`config.mk`:
```
export PLATFORM = ihp-sg13g2
export DESIGN_NAME = seq_alu
export DESIGN_NICKNAME = d
export VERILOG_FILES = /design/src/rtl/seq_alu.sv
export SDC_FILE = /design/constraint.sdc
export NUM_CORES = 1
export LEC_CHECK = 0
export BUFFER_PORTS_ARGS = -buffer_cell sg13g2_buf_2
export CORE_MARGIN = 25
export CORE_UTILIZATION = 30
export CTS_CLUSTER_SIZE = 4
export DETAILED_ROUTE_END_ITERATION = 7
export GPL_ROUTABILITY_DRIVEN = 0
export SYNTH_ARGS = -nofsm -noshare
export SYNTH_HDL_FRONTEND = slang
export SYNTH_SLANG_ARGS = --single-unit
```
`constraint.sdc`:
```
create_clock -name clk -period 6.6 [get_ports clk]
set_input_delay 1.32 -clock clk [delete_from_list [all_inputs] [get_ports clk]]
set_output_delay 1.32 -clock clk [all_outputs]
set_load 0.02 [all_outputs]
```
`src/rtl/seq_alu.sv`:
```
// Multi-cycle ALU with a start/busy/done handshake.
// MUL (shift-add) and SRL (1 bit per cycle) iterate; all other ops finish one cycle after acceptance.
module seq_alu #(
  parameter int WIDTH = 32
) (
  input  logic             clk,
  input  logic             rst_n,
  input  logic             start,
  input  logic [2:0]       op,
  input  logic [WIDTH-1:0] A,
  input  logic [WIDTH-1:0] B,
  output logic             busy,
  output logic             done,
  output logic [WIDTH-1:0] res,
  output logic             zero,
  output logic             overflow
);

  localparam int SW = $clog2(WIDTH);
  localparam int M  = WIDTH - 1;

  localparam logic [2:0] OP_AND = 3'b000;
  localparam logic [2:0] OP_OR  = 3'b001;
  localparam logic [2:0] OP_ADD = 3'b010;
  localparam logic [2:0] OP_MUL = 3'b011;
  localparam logic [2:0] OP_NOR = 3'b100;
  localparam logic [2:0] OP_SRL = 3'b101;
  localparam logic [2:0] OP_SUB = 3'b110;
  localparam logic [2:0] OP_SLT = 3'b111;

  typedef enum logic {IDLE, RUN} state_t;

  state_t           state;
  logic [2:0]       op_q;
  logic [WIDTH-1:0] a_q;      // operand A, shifted multiplicand, or value being shifted
  logic [WIDTH-1:0] b_q;      // operand B, or multiplier consumed LSB first
  logic [WIDTH-1:0] acc;
  logic [SW-1:0]    cnt;

  logic [WIDTH-1:0] sum, diff, acc_nxt, step_res;
  logic             ovf_add, ovf_sub, step_ovf;
  logic [SW-1:0]    shamt_in;

  assign shamt_in = B[SW-1:0];

  always_comb begin
    sum      = a_q + b_q;
    diff     = a_q - b_q;
    ovf_add  = (a_q[M] == b_q[M]) && (sum[M] != a_q[M]);
    ovf_sub  = (a_q[M] != b_q[M]) && (diff[M] != a_q[M]);
    acc_nxt  = b_q[0] ? (acc + a_q) : acc;
    step_res = '0;
    step_ovf = 1'b0;
    case (op_q)
      OP_AND: step_res = a_q & b_q;
      OP_OR:  step_res = a_q | b_q;
      OP_ADD: begin step_res = sum;  step_ovf = ovf_add; end
      OP_MUL: step_res = acc_nxt;
      OP_NOR: step_res = ~(a_q | b_q);
      // b_q is left untouched for SRL, so a zero shift amount is still visible here
      OP_SRL: step_res = (b_q[SW-1:0] == '0) ? a_q : (a_q >> 1);
      OP_SUB: begin step_res = diff; step_ovf = ovf_sub; end
      OP_SLT: step_res = {{(WIDTH-1){1'b0}}, diff[M] ^ ovf_sub};
      default: step_res = '0;
    endcase
  end

  always_ff @(posedge clk or negedge rst_n) begin
    if (!rst_n) begin
      state    <= IDLE;
      op_q     <= '0;
      a_q      <= '0;
      b_q      <= '0;
      acc      <= '0;
      cnt      <= '0;
      busy     <= 1'b0;
      done     <= 1'b0;
      res      <= '0;
      zero     <= 1'b1;
      overflow <= 1'b0;
    end else begin
      done <= 1'b0;
      case (state)
        IDLE: begin
          if (start) begin
            op_q  <= op;
            a_q   <= A;
            b_q   <= B;
            acc   <= '0;
            busy  <= 1'b1;
            state <= RUN;
            if (op == OP_MUL)
              cnt <= SW'(WIDTH - 1);
            else if (op == OP_SRL && shamt_in != '0)
              cnt <= shamt_in - 1'b1;
            else
              cnt <= '0;
          end
        end
        RUN: begin
          if (cnt == '0) begin
            res      <= step_res;
            zero     <= (step_res == '0);
            overflow <= step_ovf;
            done     <= 1'b1;
            busy     <= 1'b0;
            state    <= IDLE;
          end else begin
            cnt <= cnt - 1'b1;
            if (op_q == OP_MUL) begin
              acc <= acc_nxt;
              a_q <= a_q << 1;
              b_q <= b_q >> 1;
            end else if (op_q == OP_SRL) begin
              a_q <= a_q >> 1;
            end
          end
        end
        default: state <= IDLE;
      endcase
    end
  end

endmodule
```
`ihp-sg13g2_excerpts/config.mk`:
```
# From ihp-sg13g2/config.mk (excerpt)
# A value set with ?= is a default, which the design's own settings replace.
export DONT_USE_CELLS += \
sg13g2_lgcp_1 \
sg13g2_sighold \
sg13g2_slgcp_1 \
sg13g2_dfrbp_2
export CORE_MARGIN ?= 17.5
export PLACE_DENSITY ?= 0.65
export MIN_ROUTING_LAYER    ?= Metal2
export MAX_ROUTING_LAYER    ?= Metal5
```
`ihp-sg13g2_excerpts/tech.lef`:
```
# From ihp-sg13g2/lef/sg13g2_tech.lef (excerpt)
LAYER Metal2
  TYPE ROUTING ;
  DIRECTION VERTICAL ;
  PITCH 0.48 ;
  WIDTH 0.20 ;
END Metal2
LAYER Metal3
  TYPE ROUTING ;
  DIRECTION HORIZONTAL ;
  PITCH 0.42 ;
  WIDTH 0.20 ;
END Metal3
LAYER Metal4
  TYPE ROUTING ;
  DIRECTION VERTICAL ;
  PITCH 0.48 ;
  WIDTH 0.20 ;
END Metal4
LAYER Metal5
  TYPE ROUTING ;
  DIRECTION HORIZONTAL ;
  PITCH 0.42 ;
  WIDTH 0.20 ;
END Metal5
# From ihp-sg13g2/lef/sg13g2_stdcell.lef (excerpt)
SITE CoreSite
  CLASS CORE ;
  SIZE 0.48 BY 3.78 ;
END CoreSite
```
`ihp-sg13g2_excerpts/setRC.tcl`:
```
# From ihp-sg13g2/setRC.tcl (excerpt)
# kohm/um and pF/um, for estimates until the routed wires are extracted.
set_layer_rc -layer Metal2 -resistance 2.53519E-03 -capacitance 1.69121E-04
set_layer_rc -layer Metal3 -resistance 1.54329E-03 -capacitance 1.82832E-04
set_layer_rc -layer Metal4 -resistance 6.31424E-04 -capacitance 1.66454E-04
set_layer_rc -layer Metal5 -resistance 6.84051E-04 -capacitance 8.57431E-05
set_wire_rc -signal -resistance 2.07259E-03 -capacitance 1.73072E-04
set_wire_rc -clock -resistance 2.48603E-03 -capacitance 1.44812E-04
```
`ihp-sg13g2_excerpts/cells.lib`:
```
/* Parts of the Liberty data used for synthesis and timing (excerpt, values as in the source). It
   holds, for a selection of cell families, the type with the most total area after synthesis of run
   1. It also covers part of the worst setup path after synthesis of run 1. Some of that path's arcs
   have their delay table, with only the index points near the path's slews and loads. Of an arc's
   conditions, only those that set its delay on the path are kept. The other tables are samples, cut
   to their first index points. Other cells, attributes and tables are omitted. */
/* ihp-sg13g2/lib/sg13g2_stdcell_typ_1p20V_25C.lib */
library (sg13g2_stdcell_typ_1p20V_25C) {
  delay_model : table_lookup;
  capacitive_load_unit (1,pf);
  leakage_power_unit : "1pW";
  time_unit : "1ns";
  voltage_unit : "1V";
  nom_temperature : 25;
  nom_voltage : 1.2;
  operating_conditions (sg13g2_stdcell_typ_1p20V_25C) {
    process : 1;
    temperature : 25;
    voltage : 1.2;
  }
  lu_table_template (TIMING_DELAY_7x7ds1) {
    variable_1 : input_net_transition;
    variable_2 : total_output_net_capacitance;
  }
  power_lut_template (passive_POWER_7x1ds1) {
    variable_1 : input_transition_time;
  }
  cell (sg13g2_a21o_1) {
    area : 12.7008;
    pin (X) {
      direction : "output";
      function : "((A1*A2)+B1)";
      timing () {
        related_pin : "A2";
        timing_sense : positive_unate;
        timing_type : combinational;
        when : "!B1";
        cell_fall (TIMING_DELAY_7x7ds1) {
          index_1 ("0.0186, 0.0966, 0.174");
          index_2 ("0.001, 0.0234");
          values ( \
            "0.100553, 0.165033", \
            "0.131804, 0.196942", \
            "0.153553, 0.220067" \
          );
        }
      }
    }
    pin (A1) {
      direction : "input";
      capacitance : 0.00271758;
      rise_capacitance : 0.00270998;
      fall_capacitance : 0.00272519;
    }
    pin (A2) {
      direction : "input";
      capacitance : 0.00280734;
      rise_capacitance : 0.00285139;
      fall_capacitance : 0.00276328;
    }
    pin (B1) {
      direction : "input";
      capacitance : 0.00263163;
      rise_capacitance : 0.00269596;
      fall_capacitance : 0.00256731;
    }
  }
  cell (sg13g2_buf_16) {
    area : 45.36;
    pin (X) {
      direction : "output";
      function : "A";
      timing () {
        related_pin : "A";
        timing_sense : positive_unate;
        timing_type : combinational;
        cell_fall (TIMING_DELAY_7x7ds1) {
          index_1 ("0.0186, 0.0966");
          index_2 ("0.001, 0.3744");
          values ( \
            "0.0631229, 0.12956", \
            "0.100157, 0.167888" \
          );
        }
      }
    }
    pin (A) {
      direction : "input";
      capacitance : 0.0170499;
      rise_capacitance : 0.0173358;
      fall_capacitance : 0.016764;
    }
  }
  cell (sg13g2_dfrbpq_1) {
    area : 48.9888;
    cell_leakage_power : 510.516;
    pin (Q) {
      direction : "output";
      function : "IQ";
      timing () {
        related_pin : "CLK";
        timing_sense : non_unate;
        timing_type : rising_edge;
        cell_fall (TIMING_DELAY_7x7ds1) {
          index_1 ("0.0186, 0.0966, 0.174");
          index_2 ("0.001, 0.0234");
          values ( \
            "0.154285, 0.209118", \
            "0.191894, 0.246853", \
            "0.217177, 0.272107" \
          );
        }
      }
    }
    pin (CLK) {
      direction : "input";
      capacitance : 0.00276968;
      rise_capacitance : 0.00296935;
      fall_capacitance : 0.00253673;
      internal_power () {
        rise_power (passive_POWER_7x1ds1) {
          index_1 ("0.0186, 0.0966, 0.174");
          values ( \
            "0.0110468, 0.0106605, 0.0106869" \
          );
        }
      }
    }
    pin (D) {
      direction : "input";
      capacitance : 0.00141962;
      rise_capacitance : 0.00140953;
      fall_capacitance : 0.00142972;
    }
    pin (RESET_B) {
      direction : "input";
      capacitance : 0.00508666;
      rise_capacitance : 0.00509659;
      fall_capacitance : 0.00507838;
    }
    ff (IQ,IQN) {
      clear : "RESET_B'";
      clocked_on : "CLK";
      next_state : "D";
    }
  }
  cell (sg13g2_mux2_2) {
    area : 19.9584;
    pin (X) {
      direction : "output";
      function : "(!S*A0)+(S*A1)";
      timing () {
        related_pin : "S";
        timing_sense : positive_unate;
        timing_type : combinational;
        when : "(!A0 * A1)";
        cell_rise (TIMING_DELAY_7x7ds1) {
          index_1 ("0.0186, 0.0966, 0.174");
          index_2 ("0.001, 0.0468");
          values ( \
            "0.0927207, 0.17039", \
            "0.127029, 0.205277", \
            "0.152754, 0.232461" \
          );
        }
      }
    }
    pin (A0) {
      direction : "input";
      capacitance : 0.00277208;
      rise_capacitance : 0.00281155;
      fall_capacitance : 0.0027326;
    }
    pin (A1) {
      direction : "input";
      capacitance : 0.00287527;
      rise_capacitance : 0.00291488;
      fall_capacitance : 0.00283566;
    }
    pin (S) {
      direction : "input";
      capacitance : 0.00504218;
      rise_capacitance : 0.0050886;
      fall_capacitance : 0.00499575;
    }
  }
  cell (sg13g2_nand2_1) {
    area : 7.2576;
    cell_leakage_power : 81.2456;
    pin (Y) {
      direction : "output";
      function : "!(A*B)";
    }
    pin (A) {
      direction : "input";
      capacitance : 0.00288593;
      rise_capacitance : 0.00292764;
      fall_capacitance : 0.00284422;
    }
    pin (B) {
      direction : "input";
      capacitance : 0.00297812;
      rise_capacitance : 0.00309603;
      fall_capacitance : 0.0028602;
    }
  }
  cell (sg13g2_nand2b_1) {
    area : 9.072;
    pin (Y) {
      direction : "output";
      function : "!(!A_N*B)";
      timing () {
        related_pin : "A_N";
        timing_sense : positive_unate;
        timing_type : combinational;
        cell_fall (TIMING_DELAY_7x7ds1) {
          index_1 ("0.0186, 0.0966");
          index_2 ("0.001, 0.0234");
          values ( \
            "0.0626503, 0.158686", \
            "0.0948581, 0.191487" \
          );
        }
      }
    }
    pin (A_N) {
      direction : "input";
      capacitance : 0.00224218;
      rise_capacitance : 0.0022721;
      fall_capacitance : 0.00221226;
    }
    pin (B) {
      direction : "input";
      capacitance : 0.00302537;
      rise_capacitance : 0.00314371;
      fall_capacitance : 0.00290704;
    }
  }
  cell (sg13g2_nor2_2) {
    area : 10.8864;
    pin (Y) {
      direction : "output";
      function : "!(A+B)";
      timing () {
        related_pin : "B";
        timing_sense : negative_unate;
        timing_type : combinational;
        cell_fall (TIMING_DELAY_7x7ds1) {
          index_1 ("0.0186, 0.0966");
          index_2 ("0.001, 0.0234");
          values ( \
            "0.0197571, 0.0476104", \
            "0.0386333, 0.0870498" \
          );
        }
      }
    }
    pin (A) {
      direction : "input";
      capacitance : 0.00580332;
      rise_capacitance : 0.0057576;
      fall_capacitance : 0.00584904;
    }
    pin (B) {
      direction : "input";
      capacitance : 0.00560432;
      rise_capacitance : 0.00575112;
      fall_capacitance : 0.00545751;
    }
  }
  cell (sg13g2_o21ai_1) {
    area : 9.072;
    cell_leakage_power : 126.64;
    pin (Y) {
      direction : "output";
      function : "!((A1+A2)*B1)";
      timing () {
        related_pin : "B1";
        timing_sense : negative_unate;
        timing_type : combinational;
        when : "(!A1 * A2)";
        cell_fall (TIMING_DELAY_7x7ds1) {
          index_1 ("0.0186, 0.0966");
          index_2 ("0.001, 0.0234");
          values ( \
            "0.0305325, 0.125421", \
            "0.0513187, 0.164905" \
          );
        }
      }
    }
    pin (A1) {
      direction : "input";
      capacitance : 0.00337155;
      rise_capacitance : 0.00346418;
      fall_capacitance : 0.00327892;
    }
    pin (A2) {
      direction : "input";
      capacitance : 0.0033406;
      rise_capacitance : 0.00352754;
      fall_capacitance : 0.00315366;
    }
    pin (B1) {
      direction : "input";
      capacitance : 0.00320963;
      rise_capacitance : 0.00329962;
      fall_capacitance : 0.00311964;
    }
  }
}
```
Cells and area after synthesis of run 1, for the excerpt's cell types
{"lib_cell": "dfrbpq_1", "n": 141, "area_um2": 6907.4}
{"lib_cell": "o21ai_1", "n": 319, "area_um2": 2894.0}
{"lib_cell": "nand2_1", "n": 329, "area_um2": 2387.8}
{"lib_cell": "a21o_1", "n": 50, "area_um2": 635.0}
{"lib_cell": "nand2b_1", "n": 53, "area_um2": 480.8}
{"lib_cell": "buf_16", "n": 7, "area_um2": 317.5}
{"lib_cell": "nor2_2", "n": 2, "area_um2": 21.8}
{"lib_cell": "mux2_2", "n": 1, "area_um2": 20.0}
{"lib_cell": "other types (32)", "n": 1434, "area_um2": 14682.0}
{"lib_cell": "total", "n": 2336, "area_um2": 28346.3}

Worst setup path after synthesis of run 1, arc by arc
Ideal clock, no wire load.
{"block": "synth_path_start", "path_type": "reg2reg", "launch_clk_at_ns": 0.0000}
{"lib_cell": "dfrbpq_1", "arc": "CLK to Q", "edge_in_out": "rise to fall", "input_slew_ns": 0.0000, "fanout": 1, "output_load_pF": 0.0168, "arc_delay_ns": 0.1839, "out_arrival_ns": 0.1839}
{"lib_cell": "buf_16", "arc": "A to X", "edge_in_out": "fall to fall", "input_slew_ns": 0.0597, "fanout": 8, "output_load_pF": 0.0209, "arc_delay_ns": 0.0862, "out_arrival_ns": 0.2701}
{"lib_cell": "nand2b_1", "arc": "A_N to Y", "edge_in_out": "fall to fall", "input_slew_ns": 0.0213, "fanout": 1, "output_load_pF": 0.0036, "arc_delay_ns": 0.0747, "out_arrival_ns": 0.3448}
{"lib_cell": "buf_4", "arc": "A to X", "edge_in_out": "fall to fall", "input_slew_ns": 0.0364, "fanout": 5, "output_load_pF": 0.0146, "arc_delay_ns": 0.0804, "out_arrival_ns": 0.4252}
{"lib_cell": "a21o_1", "arc": "A2 to X", "edge_in_out": "fall to fall", "input_slew_ns": 0.0269, "fanout": 1, "output_load_pF": 0.0029, "arc_delay_ns": 0.1094, "out_arrival_ns": 0.5346}
{"lib_cell": "a221oi_1", "arc": "B1 to Y", "edge_in_out": "fall to rise", "input_slew_ns": 0.0274, "fanout": 1, "output_load_pF": 0.0027, "arc_delay_ns": 0.1134, "out_arrival_ns": 0.6480}
{"lib_cell": "buf_2", "arc": "A to X", "edge_in_out": "rise to rise", "input_slew_ns": 0.1040, "fanout": 4, "output_load_pF": 0.0120, "arc_delay_ns": 0.1129, "out_arrival_ns": 0.7609}
{"lib_cell": "or4_1", "arc": "D to X", "edge_in_out": "rise to rise", "input_slew_ns": 0.0395, "fanout": 2, "output_load_pF": 0.0060, "arc_delay_ns": 0.0822, "out_arrival_ns": 0.8431}
{"lib_cell": "a21o_1", "arc": "A2 to X", "edge_in_out": "rise to rise", "input_slew_ns": 0.0380, "fanout": 2, "output_load_pF": 0.0062, "arc_delay_ns": 0.1094, "out_arrival_ns": 0.9525}
{"lib_cell": "nand3_1", "arc": "C to Y", "edge_in_out": "rise to fall", "input_slew_ns": 0.0419, "fanout": 2, "output_load_pF": 0.0060, "arc_delay_ns": 0.0954, "out_arrival_ns": 1.0479}
{"lib_cell": "a221oi_1", "arc": "A2 to Y", "edge_in_out": "fall to rise", "input_slew_ns": 0.0845, "fanout": 1, "output_load_pF": 0.0039, "arc_delay_ns": 0.1698, "out_arrival_ns": 1.2178}
{"lib_cell": "buf_4", "arc": "A to X", "edge_in_out": "rise to rise", "input_slew_ns": 0.1186, "fanout": 5, "output_load_pF": 0.0214, "arc_delay_ns": 0.1380, "out_arrival_ns": 1.3558}
{"lib_cell": "[... 2 more ...]"}
{"lib_cell": "buf_4", "arc": "A to X", "edge_in_out": "rise to rise", "input_slew_ns": 0.1205, "fanout": 5, "output_load_pF": 0.0176, "arc_delay_ns": 0.1356, "out_arrival_ns": 1.6823}
{"lib_cell": "a21o_2", "arc": "A1 to X", "edge_in_out": "rise to rise", "input_slew_ns": 0.0391, "fanout": 1, "output_load_pF": 0.0087, "arc_delay_ns": 0.1093, "out_arrival_ns": 1.7916}
{"lib_cell": "buf_8", "arc": "A to X", "edge_in_out": "rise to rise", "input_slew_ns": 0.0365, "fanout": 4, "output_load_pF": 0.0123, "arc_delay_ns": 0.0690, "out_arrival_ns": 1.8606}
{"lib_cell": "o21ai_1", "arc": "B1 to Y", "edge_in_out": "rise to fall", "input_slew_ns": 0.0206, "fanout": 1, "output_load_pF": 0.0036, "arc_delay_ns": 0.0419, "out_arrival_ns": 1.9025}
{"lib_cell": "buf_4", "arc": "A to X", "edge_in_out": "fall to fall", "input_slew_ns": 0.0421, "fanout": 5, "output_load_pF": 0.0150, "arc_delay_ns": 0.0835, "out_arrival_ns": 1.9860}
{"lib_cell": "a221oi_1", "arc": "A1 to Y", "edge_in_out": "fall to rise", "input_slew_ns": 0.0274, "fanout": 1, "output_load_pF": 0.0022, "arc_delay_ns": 0.1212, "out_arrival_ns": 2.1072}
{"lib_cell": "nand3b_1", "arc": "A_N to Y", "edge_in_out": "rise to rise", "input_slew_ns": 0.0990, "fanout": 1, "output_load_pF": 0.0039, "arc_delay_ns": 0.0973, "out_arrival_ns": 2.2045}
{"lib_cell": "buf_4", "arc": "A to X", "edge_in_out": "rise to rise", "input_slew_ns": 0.0485, "fanout": 3, "output_load_pF": 0.0112, "arc_delay_ns": 0.0952, "out_arrival_ns": 2.2997}
{"lib_cell": "mux2_2", "arc": "S to X", "edge_in_out": "rise to rise", "input_slew_ns": 0.0300, "fanout": 1, "output_load_pF": 0.0058, "arc_delay_ns": 0.1058, "out_arrival_ns": 2.4055}
{"lib_cell": "nor2_2", "arc": "B to Y", "edge_in_out": "rise to fall", "input_slew_ns": 0.0351, "fanout": 1, "output_load_pF": 0.0058, "arc_delay_ns": 0.0307, "out_arrival_ns": 2.4362}
{"lib_cell": "nor4_2", "arc": "A to Y", "edge_in_out": "fall to rise", "input_slew_ns": 0.0225, "fanout": 2, "output_load_pF": 0.0067, "arc_delay_ns": 0.1467, "out_arrival_ns": 2.5829}
{"lib_cell": "a22oi_1", "arc": "B1 to Y", "edge_in_out": "rise to fall", "input_slew_ns": 0.1227, "fanout": 1, "output_load_pF": 0.0014, "arc_delay_ns": 0.0725, "out_arrival_ns": 2.6554}
{"block": "synth_capture", "t_arrival_ns": 2.6554, "t_required_ns": 6.4709, "path_slack_ns": 3.8155}

==> results of run 1 <==
[worst max-delay path by stage]
stage                             from          endpoint  slack (ps)  depth (start not counted)
finish              a_q[7]$_DFFE_PN0P_  zero$_DFFE_PN1P_        2800                         19
global placement    a_q[8]$_DFFE_PN0P_  zero$_DFFE_PN1P_        2930                         18
detailed placement  a_q[0]$_DFFE_PN0P_  zero$_DFFE_PN1P_        2850                         18
CTS                 a_q[7]$_DFFE_PN0P_  zero$_DFFE_PN1P_        2830                         19
floorplan           a_q[0]$_DFFE_PN0P_  zero$_DFFE_PN1P_        3820                         25
global route        a_q[7]$_DFFE_PN0P_  zero$_DFFE_PN1P_        2430                         19
[cell usage in the layout, fill, tap and decap left out, types with 7 or more instances in the layout]
cell      synthesis  layout
mux2_1           46      46
or2_1            41      41
buf_16            7      49
and2_1           38      38
a22oi_1          50      50
nand2_1         329     329
nand2b_1         53      53
a21oi_1         142     142
and3_1           17      17
nor3_1           65      65
inv_1            82      95
xnor2_1          79      79
buf_1           188     265
or3_1            10      10
or4_1            10      10
dfrbpq_1        141     141
nand3b_1         13      13
o21ai_1         319     319
buf_2            41     105
nor2_1          169     169
nor4_1           18      18
a21o_1           50      50
a221oi_1         79      79
xor2_1           28      28
nand4_1          30      30
nor2b_1          42      42
and4_1            7       7
nand3_1         143     143
[synth_stat cells]
library cell	number
or4_1	10
and4_1	7
xor2_1	28
a22oi_1	50
nand2b_1	53
or3_1	10
nand2_1	329
nor2_1	169
a21oi_2	4
nor3_2	1
o21ai_1	319
buf_8	31
buf_1	188
nor4_2	3
nand3_1	143
mux2_1	46
a21o_2	1
nand4_1	30
mux2_2	1
nand2_2	2
or2_1	41
nand3b_1	13
and3_1	17
inv_2	6
nand2b_2	3
nor2b_1	42
nor2_2	2
dfrbpq_1	141
and2_1	38
inv_1	82
nor4_1	18
a21oi_1	142
xnor2_1	79
a21o_1	50
buf_16	7
a221oi_1	79
buf_2	41
buf_4	44
nor3_1	65
nor2b_2	1
[kinds of logic after synthesis]
kind of cell	synth area share
and+or+nand+nor	0.301
AOI/OAI and AO/OA	0.232
buffers and inverters	0.138
DFF	0.244
xor gates and xnor gates	0.0548
muxes	0.0301
[registers in the layout, summed over array words and instances, names as in the netlist]
signal,cells
zero,1
acc,32
op_q,3
a_q,32
state,1
busy,1
res,32
b_q,32
overflow,1
cnt,5
done,1
[metrics by stage]
| stage | hold WS (ps) | util | total power (W) | cells |
|---|---|---|---|---|
| after floorplan | 263 | - | 0.00520 | 2336 |
| after global placement | 272 | 0.300 | 0.00604 | 2395 |
| after detailed placement | 277 | 0.300 | 0.00606 | 2395 |
| after CTS | 282 | 0.324 | 0.00756 | 2457 |
| after global routing | 298 | 0.324 | 0.00814 | 2457 |
| final | 278 | 0.324 | 0.00763 | 2457 |
[worst max-delay path: stages (launching register included)]
cell,delay [ps]
dfrbpq_1,200
buf_1,150
buf_1,130
nor2_1,80
nor4_1,200
nand4_1,160
o21ai_1,320
o21ai_1,160
a221oi_1,430
a21oi_2,180
a21o_1,150
a221oi_1,210
mux2_1,240
xor2_1,110
a221oi_1,170
nand3_1,160
nor4_1,250
nand4_1,180
nor4_2,120
a22oi_1,70
[layout make-up]
type,count,share of cell area
sequential,141,0.230
clock inverter,13,0.00235
clock buffer,49,0.0739
inverter,88,0.0163
timing repair buffer,370,0.0956
multi-input combinational,1796,0.582
[report_power, final]
group / switching (W) / total (W) / internal, W
registers: 0.000243 / 0.00190 / 0.00166
logic: 0.00276 / 0.00424 / 0.00148
clock network: 0.000405 / 0.00149 / 0.00108
total: 0.00341 / 0.00763 / 0.00422
[routing by layer]
| metal | global-route usage | up-vias |
|---|---|---|
| Metal5 | 0 | - |
| Metal4 | 0.000991 | 17 |
| Metal3 | 0.148 | 601 |
| Metal2 | 0.159 | 7730 |
| Metal1 | - | 8322 |
==> run_results.csv, run 1 <==
group,metric,value,unit
sta,worst_pin_slew,1110,ps
floorplanning,core-area,0.0928,mm2
sta,worst_slack,2800,ps
setup_path,cp_data_arrival_time,3970,ps
place,place_area,0.0278,mm2
logic_synthesis,ys_warn_count,1,
min_path,hold_start,"res[8]$_DFFE_PN0P_",
sta,setup_viol,0,
floorplanning,start_util,0.306,
logic_synthesis,syn_area,0.0283,mm2
logic_synthesis,ys_ff_latch,141,
detailed_routing,route.metal3.wl,40.9,mm
setup_path,r2r_start,"a_q[7]$_DFFE_PN0P_",
grt,grt_pass1_vias,16400,
clock_network,clock_path_buffers,3,
grt,overflow,0,
detailed_routing,post_drt_wl_per_cell,31.3,um
clock_network,clkLatencyLatePin,300,ps
sta,finalHoldViolCount,0,
layout,regArea,0.00691,mm2
layout,multi_input_area,0.0175,mm2
detailed_routing,ant_nets,0,
sta,period_needed,3800,ps
grt,grt_start_max_net_pins,17,
sta,finClkSkew,9.03,ps
place,portBuffers,105,
layout,final_area,0.0301,mm2
grt,grt_pass1_wl,114,mm
sta,drv_fanout,1,
outcome,violations,"max-fanout violations",
setup_path,cp_max_fo,6,
logic_synthesis,synth_area_leader_cell,"dfrbpq_1",
run,cap_violations,0,
logic_synthesis,synth-seq-area-share,0.244,
floorplanning,row_count,80,
logic_synthesis,syn_inst,2336,
detailed_routing,vias_per_cell,6.78,
floorplanning,dieWidth,357,um
logic_synthesis,synth.area.top_cells,"dfrbpq_1 24%, o21ai_1 10%, nand2_1 8.4%",
clock_network,cts_hold_buf,0,
logic_synthesis,synth_fp_nets,2406,
layout,drive_gt1_frac,0.0724,
setup_path,cp-start-kind,"flop",
detailed_routing,wl_metal2,32.0,mm
place,place_ws,2850,ps
clock_network,cts_tree,"done",
sta,drv_slew,0,
layout,syn_to_final_growth,6.16,%
grt,antenna_found_initial,0,
setup_path,r2r_end,"zero$_DFFE_PN1P_",
clock_network,root_buffer,"buf_16",
clock_network,ctsHtreeMaxLevel,5,
power,leakagePower,4030,nW
sta,max_freq,263,MHz
outcome,status,"finished with violations",
clock_network,clock_sinks,141,
setup_path,cp-end-kind,"flop",
power,max-vdd-ir-drop,0.00666,V
detailed_routing,metal4RoutedLength,3.87,mm
setup_path,cp.required,6770,ps
detailed_routing,wirelength,76.8,mm
setup_path,reg2reg_slack,2800,ps
sta,tns,0,ps
sta,post-route-period-util,0.575,
clock_network,cts_resized,0,
detailed_routing,top_layer,"Metal5",
sta,max_slew_margin,0.557,
power,p_per_area,254,mW/mm2
grt,grt_use_total,0.0769,
detailed_routing,drtIter0Drc,1114,
layout,nets,2516,
floorplanning,dieArea,0.128,mm2
logic_synthesis,syn_avg_cell_area,12.1,um2
clock_network,postCtsSetupRepairBufs,0,
min_path,hp-class,"flop to flop",
detailed_routing,drcViolationCount,0,
layout,num_antenna_cells,0,
layout,fillers,6346,
setup_path,r2r_cells,19,
floorplanning,ios,106,
setup_path,critPathKind,"flop to flop",
place,dp_hpwl,62.7,mm
logic_synthesis,synth.top_cell.area_share,0.244,
floorplanning,fp.dieH,357,um
logic_synthesis,synth.distinct_cells,40,
min_path,hold_path_end,"res[8]$_DFFE_PN0P_",
floorplanning,tapCellCount,0,
detailed_routing,vias,16700,
clock_network,clk_pin_slew,20,ps
clock_network,cts_buffers,49,
min_path,hold-path-cell-count,2,
sta,rsz0062_at_grt,"no",
detailed_routing,first_pass_iters,6,
No activity file was read; power rests on OpenSTA's default activity.
==> run 2, diff against run 1 <==
clock period = 3.75 ns   (was 6.6 ns; I/O delays follow)
==> run 2 against run 1 <==
The run still ends with max-fanout violations unresolved. First-iteration DRC count up 4.8%. Die area stayed put. Critical path depth rose by 1. Wire length decreased by 0.69%. Cell count grew 0.85%. Sequential cell count unchanged. Global-route usage hardly changed. Critical path type unchanged. Largest power group unchanged.
==> run_results.csv, run 2 (same netlist as run 1, synthesis figures left out) <==
group,metric,value,unit
outcome,status,"finished with violations",
outcome,violations,"max-fanout violations",
clock_network,clock_sinks,141,
floorplanning,ios,106,
power,switching_share,0.444,
detailed_routing,first_pass_iters,5,
floorplanning,tapCellCount,0,
layout,final_area,0.0303,mm2
floorplanning,dieWidth,357,um
layout,drive_gt1_frac,0.0767,
sta,post-route-period-util,0.922,
power,clockPowerShare,0.195,
grt,grt_util_metal2,0.160,
grt,grt_pass1_vias,16300,
setup_path,path_depth,20,
detailed_routing,metal4RoutedLength,3.40,mm
sta,rsz0062_at_grt,"no",
floorplanning,start_util,0.306,
floorplanning,row_count,80,
layout,fillers,6319,
power,leakagePower,4030,nW
clock_network,root_buffer,"buf_16",
setup_path,worst-path-buf-inv,3,
run,cap_violations,0,
detailed_routing,wl_metal2,32.7,mm
place,portBuffers,105,
sta,worst_pin_slew,663,ps
setup_path,cpMaxStageDelayCell,"a221oi_1",
floorplanning,core-area,0.0928,mm2
layout,syn_to_final_growth,6.88,%
setup_path,crit_start,"a_q[2]$_DFFE_PN0P_",
detailed_routing,post_drt_wl_per_cell,30.8,um
clock_network,clk_pin_slew,20,ps
sta,drv_slew,0,
setup_path,critPathKind,"flop to flop",
power,p_per_area,445,mW/mm2
grt,antenna_found_initial,0,
setup_path,cp-end-kind,"flop",
power,p_int,0.00750,W
sta,tns,0,ps
sta,finalHoldViolCount,0,
sta,period_needed,3460,ps
power,seqPwrFrac,0.251,
grt,grtUsagemetal4,0.000892,
power,combinationalPowerShare,0.554,
setup_path,cpPeakStageDelay,320,ps
detailed_routing,ant_nets,0,
setup_path,r2r_end,"res[31]$_DFFE_PN0P_",
detailed_routing,drtIter0Drc,1167,
setup_path,reg2reg_slack,290,ps
grt,overflow,0,
setup_path,cp-start-kind,"flop",
clock_network,cts_buffers,49,
floorplanning,fp.dieH,357,um
power,max-vdd-ir-drop,0.0204,V
setup_path,critPathCapture,"res[31]$_DFFE_PN0P_",
grt,grt.metal3_usage,0.146,
detailed_routing,vias_per_cell,6.76,
setup_path,path_cells,"buf_1 > nor2b_1 > nor3_1 > or3_1 > a221oi_1 > nand2_1 > a221oi_1 > a221oi_1 > buf_1 > nand2_2 > a221oi_1 > buf_2 > a21o_1 > o21ai_1 > a221oi_1 > nand3b_1 > mux2_2 > nor2_2 > nor4_2 > o21ai_1",
clock_network,clock_path_buffers,3,
layout,layout_commonest_cell,"nand2_1",
grt,top_usage_layer,"Metal2",
clock_network,clkLatencyLatePin,300,ps
setup_path,cp.required,3920,ps
setup_path,cp_max_fo,8,
setup_path,cpLargestDelayFamily,"compound AO/OA/AOI/OAI gates",
layout,layout_common_cells,"329 x nand2_1, 319 x o21ai_1, 275 x buf_1",
layout,multi_input_area,0.0175,mm2
sta,drv_fanout,1,
power,p_switching,0.00600,W
min_path,hold_start,"res[6]$_DFFE_PN0P_",
floorplanning,dieArea,0.128,mm2
clock_network,cts_tree,"done",
place,dp_hpwl,61.5,mm
sta,max_freq,289,MHz
setup_path,cp_data_arrival_time,3620,ps
grt,grt_use_total,0.0765,
setup_path,worst_path_most_repeated_cell,"a221oi_1",
layout,num_antenna_cells,0,
sta,finClkSkew,11.8,ps
detailed_routing,route.metal3.wl,40.1,mm
clock_network,ctsHtreeMaxLevel,5,
detailed_routing,wirelength,76.3,mm
place,place_area,0.0279,mm2
grt,grt_pass1_wl,114,mm
grt,grt_start_max_net_pins,17,
detailed_routing,vias,16700,
sta,max_slew_margin,0.736,
layout,nets,2537,
min_path,hp-class,"flop to flop",
sta,setup_viol,0,
setup_path,r2r_start,"a_q[2]$_DFFE_PN0P_",
layout,regArea,0.00691,mm2
setup_path,r2r_cells,20,
detailed_routing,drcViolationCount,0,
## run 2: how the worst min path moves through the flow
| stage | endpoint | slack [ps] | cells after the start |
|---|---|---|---|
| floorplan | cnt[2]$_DFFE_PN0P_ | 260 | 2 |
| CTS | res[1]$_DFFE_PN0P_ | 280 | 2 |
| detailed placement | res[6]$_DFFE_PN0P_ | 280 | 2 |
| finish | res[6]$_DFFE_PN0P_ | 280 | 2 |
| global route | res[0]$_DFFE_PN0P_ | 300 | 2 |
| global placement | res[19]$_DFFE_PN0P_ | 270 | 2 |
## run 2: repair_timing
item | CTS | global route
hold endpoints to repair | 0 | 0
hold buffers | 0 | 0
gates resized for setup | 0 | 1
setup buffers | 0 | 6
endpoints found under the setup margin | 0 | 3
## run 2: power by group through the flow
stage	sequential (W)	clock (W)	combinational, W
3_3_place_gp	0.00339	0	0.00727
4_1_cts	0.00339	0.00263	0.00733
6_report	0.00339	0.00263	0.00748
3_5_place_dp	0.00340	0	0.00729
5_1_grt	0.00347	0.00271	0.00824
2_1_floorplan	0.00314	0	0.00601
## run 2: layout make-up
class                      instances  share of cell area
multi-input combinational       1796               0.579
sequential                       141               0.228
timing repair buffer             391               0.101
clock buffer                      49              0.0734
inverter                          88              0.0162
clock inverter                    13             0.00234
## run 2: layer usage
metal	up-vias	part of all wire
Metal1	8358	-
Metal2	7794	0.43
Metal3	579	0.53
Metal4	16	0.045
Metal5	-	0.0014
## run 2: through the flow
stage          total power (W)  utilization  cells  worst slack [ps]  hold WS [ps]
6_report                0.0135        0.327   2478               294           277
4_1_cts                 0.0134        0.326   2472               196           283
2_1_floorplan          0.00915            -   2336               966           263
3_3_place_gp            0.0107        0.301   2410               214           272
5_1_grt                 0.0144        0.327   2478              29.5           298
3_5_place_dp            0.0107        0.301   2410               225           277
## run 2: worst register-to-register path, delay by kind of cell, from the launching register on
| kind | cells | stage delay (ps) |
|---|---|---|
| buffers and inverters | 3 | 410 |
| flip-flops | 1 | 250 |
| multiplexers | 1 | 200 |
| AO/OA/AOI/OAI | 8 | 1420 |
| AND/OR/NAND/NOR | 8 | 1040 |
==> run 3, diff against run 2 <==
clock period = 4 ns   (was 3.75 ns; I/O delays follow)
==> run 3 against run 2 <==
The run still ends with max-fanout violations unresolved. Clock skew decreased by 6.2 ps. Wire length grew 0.83%. Core utilization fell by 0.15 points. Die area unchanged. Global-route usage increased by 0.082 points. Critical path depth down 2. Combinational power is 6.4% lower. Critical path type unchanged. Largest cell class unchanged. Largest power group unchanged.
==> run_results.csv, run 3 (same netlist as run 1, synthesis figures left out) <==
group,metric,value,unit
setup_path,cpMaxStageDelayCell,"a221oi_1",
sta,drv_slew,0,
clock_network,cts_hold_buf,0,
detailed_routing,vias_per_cell,6.78,
floorplanning,ios,106,
setup_path,r2r_end,"zero$_DFFE_PN1P_",
grt,grt_use_total,0.0773,
place,portBuffers,105,
sta,setup_viol,0,
grt,overflow,0,
sta,tns,0,ps
layout,num_antenna_cells,0,
grt,grt_start_max_net_pins,17,
place,dp_hpwl,62.2,mm
detailed_routing,wirelength,76.9,mm
detailed_routing,drtIter0Drc,1031,
layout,layout_commonest_cell,"nand2_1",
setup_path,r2r_cells,18,
clock_network,clock_path_buffers,3,
setup_path,path_cells,"buf_2 > o21ai_1 > a221oi_1 > nor3_1 > o21ai_1 > nor2_1 > a221oi_1 > a21oi_2 > a21o_1 > a221oi_1 > mux2_1 > xor2_1 > a221oi_1 > nand3_1 > nor4_1 > nand4_1 > nor4_2 > a22oi_1",
detailed_routing,post_drt_wl_per_cell,31.2,um
clock_network,root_buffer,"buf_16",
floorplanning,fp.dieH,357,um
sta,worst_slack,314,ps
place,place_ws,292,ps
power,p_per_area,419,mW/mm2
outcome,status,"finished with violations",
clock_network,clk_pin_slew,20,ps
power,leakagePower,4040,nW
setup_path,cp-end-kind,"flop",
floorplanning,dieWidth,357,um
setup_path,cp-start-kind,"flop",
detailed_routing,vias,16700,
setup_path,cp_data_arrival_time,3860,ps
clock_network,cts_buffers,49,
setup_path,r2r_start,"a_q[2]$_DFFE_PN0P_",
sta,rsz0062_at_grt,"no",
run,cap_violations,0,
power,max-vdd-ir-drop,0.0173,V
setup_path,cp_max_fo,8,
floorplanning,tapCellCount,0,
grt,antenna_found_initial,0,
layout,fillers,6304,
detailed_routing,drcViolationCount,0,
place,place_area,0.0278,mm2
layout,final_util,0.325,
floorplanning,core-area,0.0928,mm2
setup_path,worst_path_most_repeated_cell,"a221oi_1",
clock_network,ctsHtreeMaxLevel,5,
clock_network,clock_sinks,141,
clock_network,cts_resized,0,
detailed_routing,ant_nets,0,
layout,layout_common_cells,"329 x nand2_1, 319 x o21ai_1, 265 x buf_1",
clock_network,cts_tree,"done",
clock_network,clkLatencyLatePin,300,ps
floorplanning,start_util,0.306,
setup_path,crit_start,"a_q[2]$_DFFE_PN0P_",
setup_path,critPathKind,"flop to flop",
sta,period_needed,3690,ps
sta,max_freq,271,MHz
floorplanning,dieArea,0.128,mm2
min_path,hold_start,"res[11]$_DFFE_PN0P_",
layout,final_area,0.0302,mm2
setup_path,cp.required,4170,ps
min_path,hold-path-cell-count,2,
outcome,violations,"max-fanout violations",
setup_path,reg2reg_slack,310,ps
min_path,hp-class,"flop to flop",
sta,worst_pin_slew,822,ps
floorplanning,row_count,80,
grt,grt_pass1_vias,16500,
layout,drive_gt1_frac,0.0747,
sta,post-route-period-util,0.922,
setup_path,cpPeakStageDelay,450,ps
sta,max_slew_margin,0.672,
min_path,hold_path_end,"res[11]$_DFFE_PN0P_",
grt,grt_pass1_wl,115,mm
sta,drv_fanout,1,
layout,syn_to_final_growth,6.40,%
sta,finalHoldViolCount,0,
detailed_routing,first_pass_iters,5,
sta,finClkSkew,5.56,ps
layout,nets,2522,
[run 3: cell count changes in the layout (fill, tap and decap cells not counted)]
cell	previous run	this run
nor4_2	4	3
buf_4	4	0
buf_8	0	1
buf_2	112	110
buf_1	275	265
nor4_1	17	18
[run 3: worst max path at each step]
stage,to,slack (ps)
floorplan,zero$_DFFE_PN1P_,1220
global placement,zero$_DFFE_PN1P_,330
detailed placement,zero$_DFFE_PN1P_,290
CTS,zero$_DFFE_PN1P_,280
global route,zero$_DFFE_PN1P_,20
finish,zero$_DFFE_PN1P_,310
[run 3: area by class of cell]
| type | count | area (um2) | area share |
|---|---|---|---|
| multi-input cells | 1796 | 17500 | 0.581 |
| flip-flops and latches | 141 | 6910 | 0.229 |
| repair buffers | 376 | 2940 | 0.0976 |
| clock buffers | 49 | 2220 | 0.0737 |
| inverters | 88 | 490 | 0.0162 |
| clock inverters | 13 | 70.8 | 0.00235 |
[run 3: per-layer routing]
layer | up-vias | GRT usage | wire length (um)
Metal5 | - | 0.000829 | 336
Metal4 | 29 | 0.00324 | 3990
Metal3 | 544 | 0.149 | 40500
Metal2 | 7785 | 0.156 | 32100
Metal1 | 8338 | - | -
[run 3: report_power, final]
group          switching (W)  internal [W]  total, W
combinational        0.00451       0.00249   0.00700
clock               0.000671       0.00178   0.00246
sequential          0.000442       0.00274   0.00318
total                0.00563       0.00701    0.0126
[run 3: repair_timing]
item	4_1_cts	5_1_grt
hold endpoints to repair	0	0
setup buffers	0	2
endpoints found under the setup margin	0	1
[run 3: worst max-delay path, delay by kind of cell (launching register included)]
kind	cells	cell delay, ps
XOR/XNOR	1	120
AND/OR/NAND/NOR	6	990
buffers and inverters	1	140
multiplexers	1	240
AO/OA/AOI/OAI	9	1820
flip-flops	1	240
[run 3: through the flow]
step           hold slack, ps  std cells  power, W
2_1_floorplan             263       2336   0.00858
3_3_place_gp              272       2399    0.0100
3_5_place_dp              276       2399    0.0100
4_1_cts                   282       2461    0.0125
5_1_grt                   296       2463    0.0135
6_report                  281       2463    0.0126
